## config.mk

```make
export PLATFORM = ihp-sg13g2
export DESIGN_NAME = seq_divider
export DESIGN_NICKNAME = d
export VERILOG_FILES = /design/src/rtl/div_pkg.sv /design/src/rtl/div_step.sv /design/src/rtl/seq_divider.sv
export SDC_FILE = /design/constraint.sdc
export NUM_CORES = 1
export LEC_CHECK = 0
export BUFFER_PORTS_ARGS = -buffer_cell sg13g2_buf_2
export CAP_MARGIN = 5
export CORE_MARGIN = 17
export CORE_UTILIZATION = 51
export DETAILED_ROUTE_END_ITERATION = 12
export PLACE_DENSITY = 0.82
export SETUP_SLACK_MARGIN = 0.1
export SLEW_MARGIN = 20
export SYNTH_ARGS = -nofsm -noshare
export SYNTH_HDL_FRONTEND = slang
export SYNTH_HIERARCHICAL = 1
export SYNTH_SLANG_ARGS = --single-unit
```

## constraint.sdc

```tcl
create_clock -name clk -period 1.3 [get_ports clk]
set_input_delay 0.13 -clock clk [delete_from_list [all_inputs] [get_ports clk]]
set_output_delay 0.13 -clock clk [all_outputs]
set_load 0.02 [all_outputs]
```

## src/rtl/div_pkg.sv

```systemverilog
// div_pkg -- shared definitions for the sequential restoring divider.
//   div_state_t     : controller state encoding (IDLE / RUN / DONE)
//   DEF_DIVIDEND_W  : default dividend / quotient width
//   DEF_DIVISOR_W   : default divisor / remainder width
package div_pkg;

    localparam int DEF_DIVIDEND_W = 7;
    localparam int DEF_DIVISOR_W  = 4;

    typedef enum logic [1:0] {
        ST_IDLE = 2'd0,
        ST_RUN  = 2'd1,
        ST_DONE = 2'd2
    } div_state_t;

endpackage

```

## src/rtl/div_step.sv

```systemverilog
// div_step -- one combinational restoring-division step.
//   rem_in   : partial remainder before the step (always < divisor)
//   bit_in   : next dividend bit, MSB first
//   divisor  : divisor operand
//   rem_out  : partial remainder after shift-in and conditional subtract
//   q_bit    : quotient bit produced by this step
module div_step
    import div_pkg::*;
#(
    parameter int DIVISOR_W = DEF_DIVISOR_W
) (
    input  logic [DIVISOR_W:0]   rem_in,
    input  logic                 bit_in,
    input  logic [DIVISOR_W-1:0] divisor,
    output logic [DIVISOR_W:0]   rem_out,
    output logic                 q_bit
);

    // One bit wider than the partial remainder so the shifted value is never
    // truncated before the compare.
    logic [DIVISOR_W+1:0] trial;
    logic [DIVISOR_W:0]   diff;

    always_comb begin
        trial = {rem_in, bit_in};
        q_bit = (trial >= {2'b00, divisor});
        // When q_bit is set, trial < 2*divisor, so the difference fits.
        diff  = trial[DIVISOR_W:0] - {1'b0, divisor};
        rem_out = q_bit ? diff : trial[DIVISOR_W:0];
    end

endmodule

```

## src/rtl/seq_divider.sv

```systemverilog
// seq_divider -- multi-cycle unsigned restoring divider, one bit per clock.
//   clk, rst_n : clock, asynchronous active-low reset
//   start      : request strobe, accepted in IDLE or DONE only
//   dividend   : unsigned dividend (DIVIDEND_W bits), latched on acceptance
//   divisor    : unsigned divisor (DIVISOR_W bits), latched on acceptance
//   busy       : high while the iteration runs
//   done       : one-cycle pulse marking a fresh result
//   quotient   : unsigned quotient (all ones on divide-by-zero)
//   remainder  : unsigned remainder (zero on divide-by-zero)
//   dbz        : divide-by-zero flag for the current result
module seq_divider
    import div_pkg::*;
#(
    parameter int DIVIDEND_W = DEF_DIVIDEND_W,
    parameter int DIVISOR_W  = DEF_DIVISOR_W
) (
    input  logic                  clk,
    input  logic                  rst_n,
    input  logic                  start,
    input  logic [DIVIDEND_W-1:0] dividend,
    input  logic [DIVISOR_W-1:0]  divisor,
    output logic                  busy,
    output logic                  done,
    output logic [DIVIDEND_W-1:0] quotient,
    output logic [DIVISOR_W-1:0]  remainder,
    output logic                  dbz
);

    localparam int CNT_W = $clog2(DIVIDEND_W + 1);

    div_state_t state, state_nxt;

    logic                  accept;
    logic                  zero_div;
    logic                  last_step;
    logic [CNT_W-1:0]      cnt;
    // Dividend bits shift out at the top while quotient bits shift in at
    // the bottom, so one register serves both.
    logic [DIVIDEND_W-1:0] work_q;
    logic [DIVISOR_W-1:0]  dvs_q;
    logic [DIVISOR_W:0]    rem_q;
    logic [DIVISOR_W:0]    rem_nxt;
    logic                  q_bit;

    div_step #(
        .DIVISOR_W (DIVISOR_W)
    ) u_step (
        .rem_in  (rem_q),
        .bit_in  (work_q[DIVIDEND_W-1]),
        .divisor (dvs_q),
        .rem_out (rem_nxt),
        .q_bit   (q_bit)
    );

    always_comb begin
        accept    = start && (state != ST_RUN);
        zero_div  = (divisor == '0);
        last_step = (cnt == CNT_W'(DIVIDEND_W - 1));
    end

    always_ff @(posedge clk or negedge rst_n) begin
        if (!rst_n) begin
            state <= ST_IDLE;
        end else begin
            state <= state_nxt;
        end
    end

    always_comb begin
        state_nxt = state;
        busy      = 1'b0;
        done      = 1'b0;
        case (state)
            ST_IDLE: begin
                if (start) begin
                    state_nxt = zero_div ? ST_DONE : ST_RUN;
                end
            end
            ST_RUN: begin
                busy = 1'b1;
                if (last_step) begin
                    state_nxt = ST_DONE;
                end
            end
            ST_DONE: begin
                done = 1'b1;
                if (start) begin
                    state_nxt = zero_div ? ST_DONE : ST_RUN;
                end else begin
                    state_nxt = ST_IDLE;
                end
            end
            default: begin
                state_nxt = ST_IDLE;
            end
        endcase
    end

    always_ff @(posedge clk or negedge rst_n) begin
        if (!rst_n) begin
            work_q    <= '0;
            dvs_q     <= '0;
            rem_q     <= '0;
            cnt       <= '0;
            quotient  <= '0;
            remainder <= '0;
            dbz       <= 1'b0;
        end else if (accept) begin
            if (zero_div) begin
                quotient  <= '1;
                remainder <= '0;
                dbz       <= 1'b1;
            end else begin
                work_q <= dividend;
                dvs_q  <= divisor;
                rem_q  <= '0;
                cnt    <= '0;
                dbz    <= 1'b0;
            end
        end else if (state == ST_RUN) begin
            work_q <= {work_q[DIVIDEND_W-2:0], q_bit};
            rem_q  <= rem_nxt;
            cnt    <= cnt + CNT_W'(1);
            // Results reach the outputs only on the final step.
            if (last_step) begin
                quotient  <= {work_q[DIVIDEND_W-2:0], q_bit};
                remainder <= rem_nxt[DIVISOR_W-1:0];
            end
        end
    end

endmodule

```

==> reports/metrics.cfg, run 1 <==
[outcome]
status=finished with violations
violations=setup timing

[critical_path]
path_buf_inv=3
critical_path_arrival_ps=1450
max_stage_delay_ps=180
critical_path_required_ps=1420
path_cells=nor2b_2 > a221oi_1 > buf_2 > nor4_2 > buf_1 > nor3_2 > xor2_1 > inv_1 > nor3_1 > a21o_1
timing.critical_path.fanout_max=3
worst_path_max_delay_cell=dfrbpq_2
worstSetupPathType=reg -> reg
r2r_slack_ps=-40
startpoint_type=flip-flop
crit_path_end_kind=flip-flop
cp_top_family=simple AND/OR/NAND/NOR gates

[routing]
drcViolationCount=0
wl_mm=5.68
dr.pass1.iters=4
vias_per_cell=5.76
drt_iter0_drc=87
dr_total_vias=1510
antenna_left=0
wl_per_cell_um=21.7

[clock_network]
tritoncts=done
htreeDepth=3
numCtsBuffers=9
clk_path_buf_depth=2
clk_pin_slew_worst_paths_ps=40
hold_buffers=0
clkSinkCount=33
clkLatencyLatePin_ps=230
root_buffer=buf_4

[sta]
max_freq_mhz=748
fin_ws_ps=-37.0
post-route-min-period_ps=1340
worst_pin_slew_ps=222
hold_viol=0
fin_crit_sh_pct=103
slew_headroom_pct=91.2
rsz0062_at_grt=true
setup_viol=2
clock-skew-final_ps=5.62
drv_fanout=0
drv_slew=0

[cells_and_area]
drive_above_1_share_pct=26.7
final_area_um2=3840
syn_to_final_growth_pct=23.8
stdcell_count=262
finalNetCount=271
seqCellArea_um2=1620
diodes=0
fill_cells=295
multi_input_area_um2=1310

[placed_design]
routabilityCongestion=0.493
portBuffers=27
placedCellCount=236
hpwl_mm=4.22
place_area_um2=3530

[yosys]
synth_cells=189
netlist_area_um2=3100
ys_ff_latch=33
yosysUniqueCellTypes=35
synth_seq_area_share_pct=52.1
syn_nets=203
yosysTopAreaCellShare_pct=52.1
synthFlopType=dfrbpq_1
syn_area_per_cell_um2=16.4
synthTopCellsByCount=dfrbpq_1 (33), inv_1 (29), o21ai_1 (14)
yosys.area.top_type=dfrbpq_1
ys_top_cells_by_area=dfrbpq_1 (52%), inv_1 (5.1%), a221oi_1 (4.2%)
yosys_warnings=4
yosysMostFrequentCell=dfrbpq_1

[global_route]
grt_max_degree=9
grt-ovfl-total=0
antenna_found_initial=0
grt_pass1_wl_mm=9.14
grt_usage_pct=6.58
grt_pass1_vias=1571

[power]
power_leakage_uw=0.147
power_density_nw_per_um2=1180
peakVddDrop_mv=8.31

[die]
coreArea_um2=5840
tap_cells=0
start_util_pct=53.1
die_y_um=112
boundaryPins=28
rows=20
dieArea_um2=12500
die_w_um=112

[flow_run]
maxCapViolations=0

[hold_path]
min_path_type=in -> reg

## final timing paths
check | start | end | depth (start not counted)
max in group asynchronous | rst_n | state[0] | 2
min | divisor[3] | dvs_q[3] | 3
max reg2reg | dvs_q[0] | remainder[0] | 10
min reg2reg | quotient[5] | quotient[5] | 2
max | dvs_q[0] | remainder[0] | 10
min in group asynchronous | rst_n | quotient[4] | 1
## cell usage in the layout, fill, tap and decap left out, types with 3 or more instances in the layout
cell      count
nor2_1        4
buf_1        29
inv_2         3
and2_1        7
nor4_2        5
buf_2        34
a22oi_1       7
xnor2_1       4
o21ai_1      14
a221oi_1      9
nor3_1        3
nor3_2        6
nand2_1       8
nand3_1      12
dfrbpq_2      4
a21o_1        6
nor2b_1       3
a21oi_1      10
buf_4        10
inv_1        34
dfrbpq_1     29
## logic make-up after synthesis
kind of cell,after synthesis,synth area share (%)
and+or+nand+nor,65,20.0
AOI/OAI and AO/OA,46,16.1
buffers and inverters,39,8.83
DFF,33,52.1
xor gates and xnor gates,5,2.34
muxes,1,0.585
## through the flow
step	hold WS (ps)	TNS, ps	util, %	power, uW	worst slack, ps
final	82.5	-72.7	65.8	4520	-37.0
after global routing	68.8	-713	65.8	4810	-124
after global placement	273	0	60.4	3730	26.1
after floorplan	227	0	-	3300	44.1
after CTS	77.9	0	64.7	4410	24.8
after detailed placement	277	-127	60.4	3770	-69.9
## sequential cells by signal (all words and copies together) (netlist names)
name and flops:
quotient 7, state 2, work_q 7, dbz 1
rem_q 5, dvs_q 4, cnt 3, remainder 4
## report_power, final
| part | total (uW) | switching (uW) | internal (uW) |
|---|---|---|---|
| sequential | 2190 | 183 | 2010 |
| clock | 524 | 255 | 269 |
| combinational | 1810 | 998 | 809 |
## layer usage
| layer | up-vias | wire length [um] | track usage [%] |
|---|---|---|---|
| Metal1 | 817 | - | - |
| Metal2 | 677 | 3190 | 16.6 |
| Metal3 | 16 | 2430 | 10.4 |
| Metal4 | 0 | 64 | 0 |
| Metal5 | - | 0 | 0 |
## area by class of cell
class / instances / share of cell area (%)
flip-flops and latches: 33 / 42.3
repair buffers: 65 / 14.5
clock inverters: 7 / 0.992
inverters: 31 / 4.67
clock buffers: 9 / 3.40
multi-input cells: 117 / 34.2
## tightest hold or removal path: cells and delay by family
kind	cells	cell delay, ps
buffers and inverters	2	90
AO/OA/AOI/OAI	1	50
## what timing repair did
item                                   4_1_cts  5_1_grt
setup buffers                                3        7
gates resized for setup                     10        5
endpoints found under the hold margin        0        0
pin swaps                                   10       11
setup endpoints to repair                   12       12
(Power assumes the default switching activity.)
==> run 2: changes to the inputs <==
CORE_UTILIZATION = 56   (was 51)
PLACE_DENSITY = unset   (was 0.82)
PLACE_DENSITY_LB_ADDON = 0.15   (was unset)
clock period = 1.5 ns   (was 1.3 ns; I/O delays follow)
==> run 2 against run 1 <==
The run now ends clean; sequential power down 11%; non-clock buffer count decreased by 6; cell area fell by 1.9%; register-to-register slack improved by 160 ps; count of clock-buffer cells in the layout is the same; critical path type unchanged; highest routed layer unchanged.
==> reports/metrics.cfg, run 2 (synthesis results as in run 1) <==
[die]
boundaryPins=28  ; unchanged
coreArea_um2=5310  ; -9.1%
start_util_pct=58.5  ; +5.3 points
dieArea_um2=11800  ; -6.3%
rows=19  ; -5.0%
die_w_um=108  ; -3.2%
tap_cells=0  ; unchanged
die_y_um=108  ; -3.2%

[clock_network]
clkSinkCount=33  ; unchanged
htreeDepth=3  ; unchanged
clkLatencyLatePin_ps=210  ; -20 ps
tritoncts=done
clk_path_buf_depth=2  ; unchanged
root_buffer=buf_4
hold_buffers=0  ; unchanged
numCtsBuffers=9  ; unchanged
clk_pin_slew_worst_paths_ps=40  ; about the same

[cells_and_area]
fill_cells=250  ; -15%
diodes=0  ; unchanged
drive_above_1_share_pct=25.0  ; -1.7 points
finalNetCount=265  ; -2.2%
final_common_cell=inv_1
seqCellArea_um2=1630  ; +0.11%
stdcell_count=256  ; -2.3%
fin_util_pct=71.0  ; +5.2 points
syn_to_final_growth_pct=21.4
reg_top3=quotient (7), work_q (7), rem_q (5)
final_area_um2=3770  ; -1.9%
multi_input_area_um2=1300  ; -0.69%
final_cell_mix=inv_1 (33), buf_2 (29), buf_1 (29), dfrbpq_1 (28), o21ai_1 (14)

[critical_path]
cp_top_family=buffers and inverters
timing.critical_path.fanout_max=3  ; unchanged
crit_path_end_kind=flip-flop
path_buf_inv=4  ; +1
critical_path_required_ps=1580  ; +160 ps
startpoint_type=flip-flop
max_stage_delay_ps=210  ; +30 ps
worst_path_max_delay_cell=a221oi_1
r2r_slack_ps=120  ; +160 ps
critPathLaunch=dvs_q[0]
path_cells=nor2b_2 > a221oi_1 > buf_2 > nor4_2 > buf_1 > nor4_2 > xnor2_1 > inv_2 > buf_1 > o21ai_1
rr_startpoint=dvs_q[0]
worstSetupPathType=reg -> reg
critical_path_arrival_ps=1460  ; about the same

[global_route]
grt_usage_pct=7.09  ; +0.50 points
grt_pass1_vias=1521  ; -3.2%
grt_pass1_wl_mm=9.50  ; +3.9%
grt_max_degree=9  ; unchanged
grt-ovfl-total=0  ; unchanged
antenna_found_initial=0  ; unchanged

[routing]
drt_iter0_drc=98  ; +13%
wl_mm=5.96  ; +4.8%
drcViolationCount=0  ; unchanged
wl_per_cell_um=23.3  ; +7.2%
vias_per_cell=5.98  ; +3.8%
dr_total_vias=1531  ; +1.4%
dr.pass1.iters=4  ; unchanged
antenna_left=0  ; unchanged

[hold_path]
worstHoldStart=divisor[1]
min_path_type=in -> reg

[sta]
drv_fanout=0  ; unchanged
rsz0062_at_grt=true
worst_pin_slew_ps=237  ; +15.3 ps
max_freq_mhz=727  ; -2.8%
drv_slew=0  ; unchanged
post-route-min-period_ps=1380  ; +38.6 ps
slew_headroom_pct=90.5  ; -0.61 points
fin_crit_sh_pct=91.7  ; -11 points
clock-skew-final_ps=5.42  ; -0.198 ps
hold_viol=0  ; unchanged
setup_viol=0  ; -2

[flow_run]
maxCapViolations=0  ; unchanged

[outcome]
status=finished clean

[placed_design]
routabilityCongestion=0.505  ; +2.5%
portBuffers=27  ; unchanged
hpwl_mm=4.40  ; +4.3%
placedCellCount=223  ; -5.5%
place_area_um2=3370  ; -4.6%

[power]
power_density_nw_per_um2=1030  ; -13%
power_leakage_uw=0.119  ; -19%
peakVddDrop_mv=10.9  ; +31%

-- run 2: changes by cell type in the layout (fill, tap and decap cells not counted) --
cell,before,now
dfrbpq_1,29,28
buf_2,34,29
inv_2,3,4
nand2b_2,2,1
nor2b_2,2,1
buf_8,1,0
nor2b_1,3,4
dfrbpq_2,4,5
inv_1,34,33
nand2b_1,2,3
-- run 2: timing repair --
action,CTS,global route
pin swaps,4,13
setup buffers,2,15
gates resized for setup,6,12
setup endpoints to repair,4,11
-- run 2: final cells by class --
type | instances | area share (%)
multi-input combinational | 117 | 34.6
timing repair buffer | 59 | 13.0
clock inverter | 7 | 1.01
sequential | 33 | 43.1
inverter | 31 | 4.81
clock buffer | 9 | 3.47
-- run 2: worst paths after layout --
| path | end | cells after the start |
|---|---|---|
| setup / recovery | rem_q[1] | 10 |
| hold / removal | dvs_q[1] | 3 |
| setup reg to reg | rem_q[1] | 10 |
| hold reg to reg | quotient[4] | 2 |
| max in group asynchronous | rem_q[2] | 3 |
| min in group asynchronous | dbz | 1 |
-- run 2: where the power goes --
group | total, uW | switching, uW | internal [uW]
clock network | 444 | 211 | 233
registers | 1940 | 197 | 1740
logic | 1480 | 839 | 643
total | 3860 | 1250 | 2620
-- run 2: routing by layer --
metal	wire, um	global-route usage [%]	share of wire [%]
Metal4	276	0	4.6
Metal5	0	0	0
Metal3	2360	10.2	40
Metal2	3320	19.5	56
-- run 2: worst min-delay path, delay by kind of cell --
kind / cells / cell delay (ps)
buffers and inverters: 2 / 90
AO/OA/AOI/OAI: 1 / 50
-- run 2: through the flow --
stage	TNS (ps)	power (uW)	hold slack [ps]	setup slack [ps]
after CTS	0	3700	105	35.5
after global routing	0	4100	104	33.9
after detailed placement	-1.76	3170	281	-1.76
final	0	3860	112	124
after global placement	0	3100	272	153
after floorplan	0	2790	247	220
==> run 3: changes to the inputs <==
==> constraint.sdc (replaced) <==
create_clock -name clk -period 1.5 [get_ports clk]
set_input_delay 0.3 -clock clk [delete_from_list [all_inputs] [get_ports clk]]
set_output_delay 0.3 -clock clk [all_outputs]
set_load 0.02 [all_outputs]
==> run 3 against run 2 <==
Total power hardly changed; final cell count is 2.0% lower; sequential power hardly changed.
==> reports/metrics.cfg, run 3 (synthesis results as in run 1) <==
[sta]
worst_pin_slew_ps=372  ; +135 ps
slew_headroom_pct=85.2  ; -5.4 points
max_freq_mhz=709  ; -2.4%
fin_crit_sh_pct=94.0  ; +2.3 points
setup_viol=0  ; unchanged
clock-skew-final_ps=6.57  ; +1.15 ps
drv_fanout=0  ; unchanged
rsz0062_at_grt=true
fin_ws_ps=90.0  ; -34.4 ps
drv_slew=0  ; unchanged
hold_viol=0  ; unchanged
post-route-min-period_ps=1410  ; +34.4 ps

[die]
boundaryPins=28  ; unchanged
start_util_pct=58.5  ; unchanged
die_w_um=108  ; unchanged
dieArea_um2=11800  ; unchanged
coreArea_um2=5310  ; unchanged
rows=19  ; unchanged
tap_cells=0  ; unchanged
die_y_um=108  ; unchanged

[power]
peakVddDrop_mv=7.16  ; -34%
power_leakage_uw=0.121  ; +1.8%
power_density_nw_per_um2=1040  ; +1.2%

[routing]
drcViolationCount=0  ; unchanged
wl_metal3_mm=2.45  ; +3.9%
vias_per_cell=6.24  ; +4.3%
wl_mm=5.97  ; +0.18%
drt_iter0_drc=144  ; +47%
wl_per_cell_um=23.8  ; +2.2%
metal4WireLength_um=384  ; +39%
antenna_left=0  ; unchanged
dr.pass1.iters=4  ; unchanged
wl_metal2_mm=3.13  ; -5.7%
dr_total_vias=1566  ; +2.3%

[clock_network]
clkSinkCount=33  ; unchanged
numCtsBuffers=9  ; unchanged
clk_path_buf_depth=2  ; unchanged
root_buffer=buf_4
hold_buffers=0  ; unchanged
htreeDepth=3  ; unchanged
clkLatencyLatePin_ps=220  ; about the same
clk_pin_slew_worst_paths_ps=40  ; about the same
tritoncts=done

[cells_and_area]
final_cell_mix=inv_1 (34), buf_2 (32), dfrbpq_1 (29), buf_1 (22), o21ai_1 (14)
stdcell_count=251  ; -2.0%
fill_cells=250  ; unchanged
diodes=0  ; unchanged
seqCellArea_um2=1620  ; -0.11%
drive_above_1_share_pct=25.5  ; +0.50 points
multi_input_area_um2=1300  ; unchanged
finalNetCount=260  ; -1.9%
reg_top3=quotient (7), work_q (7), rem_q (5)
syn_to_final_growth_pct=20.0
final_common_cell=inv_1
final_area_um2=3730  ; -1.1%

[placed_design]
portBuffers=27  ; unchanged
placedCellCount=224  ; +0.45%
hpwl_mm=4.34  ; -1.4%
place_area_um2=3370  ; about the same
routabilityCongestion=0.505  ; about the same
dp_slack_ps=5.17  ; +6.93 ps

[global_route]
grt_pass1_wl_mm=9.39  ; -1.2%
grt_pass1_vias=1540  ; +1.2%
grt_usage_pct=6.99  ; -0.095 points
grt-ovfl-total=0  ; unchanged
grt_max_degree=9  ; unchanged
antenna_found_initial=0  ; unchanged

[critical_path]
critical_path_arrival_ps=1510  ; +50 ps
crit_top_cell=nor3_2
worst_path_max_delay_cell=dfrbpq_2
worstSetupPathType=reg -> reg
cp_top_family=simple AND/OR/NAND/NOR gates
timing.critical_path.fanout_max=4  ; +1
max_stage_delay_ps=190  ; -20 ps
path_cells=nor2b_2 > buf_2 > nor3_2 > nor4_2 > buf_2 > nor3_2 > xor2_1 > inv_1 > nor3_2 > a21o_1
startpoint_type=flip-flop
path_buf_inv=3  ; -1
crit_path_end_kind=flip-flop
critical_path_required_ps=1600  ; +20 ps

[hold_path]
min_path_type=in -> reg

[flow_run]
maxCapViolations=0  ; unchanged

[outcome]
status=finished clean

## run 3: cell types whose count changed in the layout (fill, tap and decap cells not counted), sizes merged
cell  delta
buf      -5
## run 3: through the flow
stage / hold WS [ps] / utilization, % / total power [uW] / TNS (ps)
floorplan: 271 / - / 2790 / 0
CTS: 261 / 68.0 / 3680 / 0
global route: 262 / 70.2 / 4110 / -26.2
global placement: 273 / 63.4 / 3090 / 0
finish: 262 / 70.2 / 3870 / 0
detailed placement: 276 / 63.4 / 3170 / 0
## run 3: worst register-to-register path: cells and delay by family, from the launching register on
family / cells / stage delay (ps)
flip-flops: 1 / 190
buffers and inverters: 3 / 280
AND/OR/NAND/NOR: 5 / 590
AO/OA/AOI/OAI: 1 / 100
XOR/XNOR: 1 / 130
## run 3: repair_timing
action,CTS,global route
pin swaps,2,10
hold endpoints to repair,0,0
setup buffers,3,8
setup endpoints to repair,4,11
gates resized for setup,5,14
## run 3: power by group
| part | total (uW) | switching, uW | internal, uW |
|---|---|---|---|
| registers | 1930 | 195 | 1740 |
| clock network | 449 | 215 | 234 |
| logic | 1480 | 847 | 637 |
| total | 3870 | 1260 | 2610 |
## run 3: path summary, 6_finish.rpt
kind                             startpoint      endpoint  slack, ps  depth (start not counted)
worst max-delay path               dvs_q[0]  remainder[0]         90                         10
worst min-delay path             divisor[2]      dvs_q[2]        260                          3
worst max register to register     dvs_q[0]  remainder[0]         90                         10
worst min register to register  quotient[3]   quotient[3]        290                          2
max in group asynchronous             rst_n        cnt[2]        880                          2
min in group asynchronous             rst_n      state[0]        310                          1
## run 3: metal layers
layer	track usage (%)	vias up	share of wire, %
Metal4	0.407	0	6.4
Metal3	10.1	63	41
Metal5	0	-	0
Metal2	18.7	705	52
Metal1	-	798	-
## run 3: final cells by class
cell class	instances	share of cell area, %
Sequential cell	33	43.6
Multi-Input combinational cell	117	35.0
Timing Repair Buffer	54	12.1
Inverter	31	4.82
Clock buffer	9	3.51
Clock inverter	7	1.02
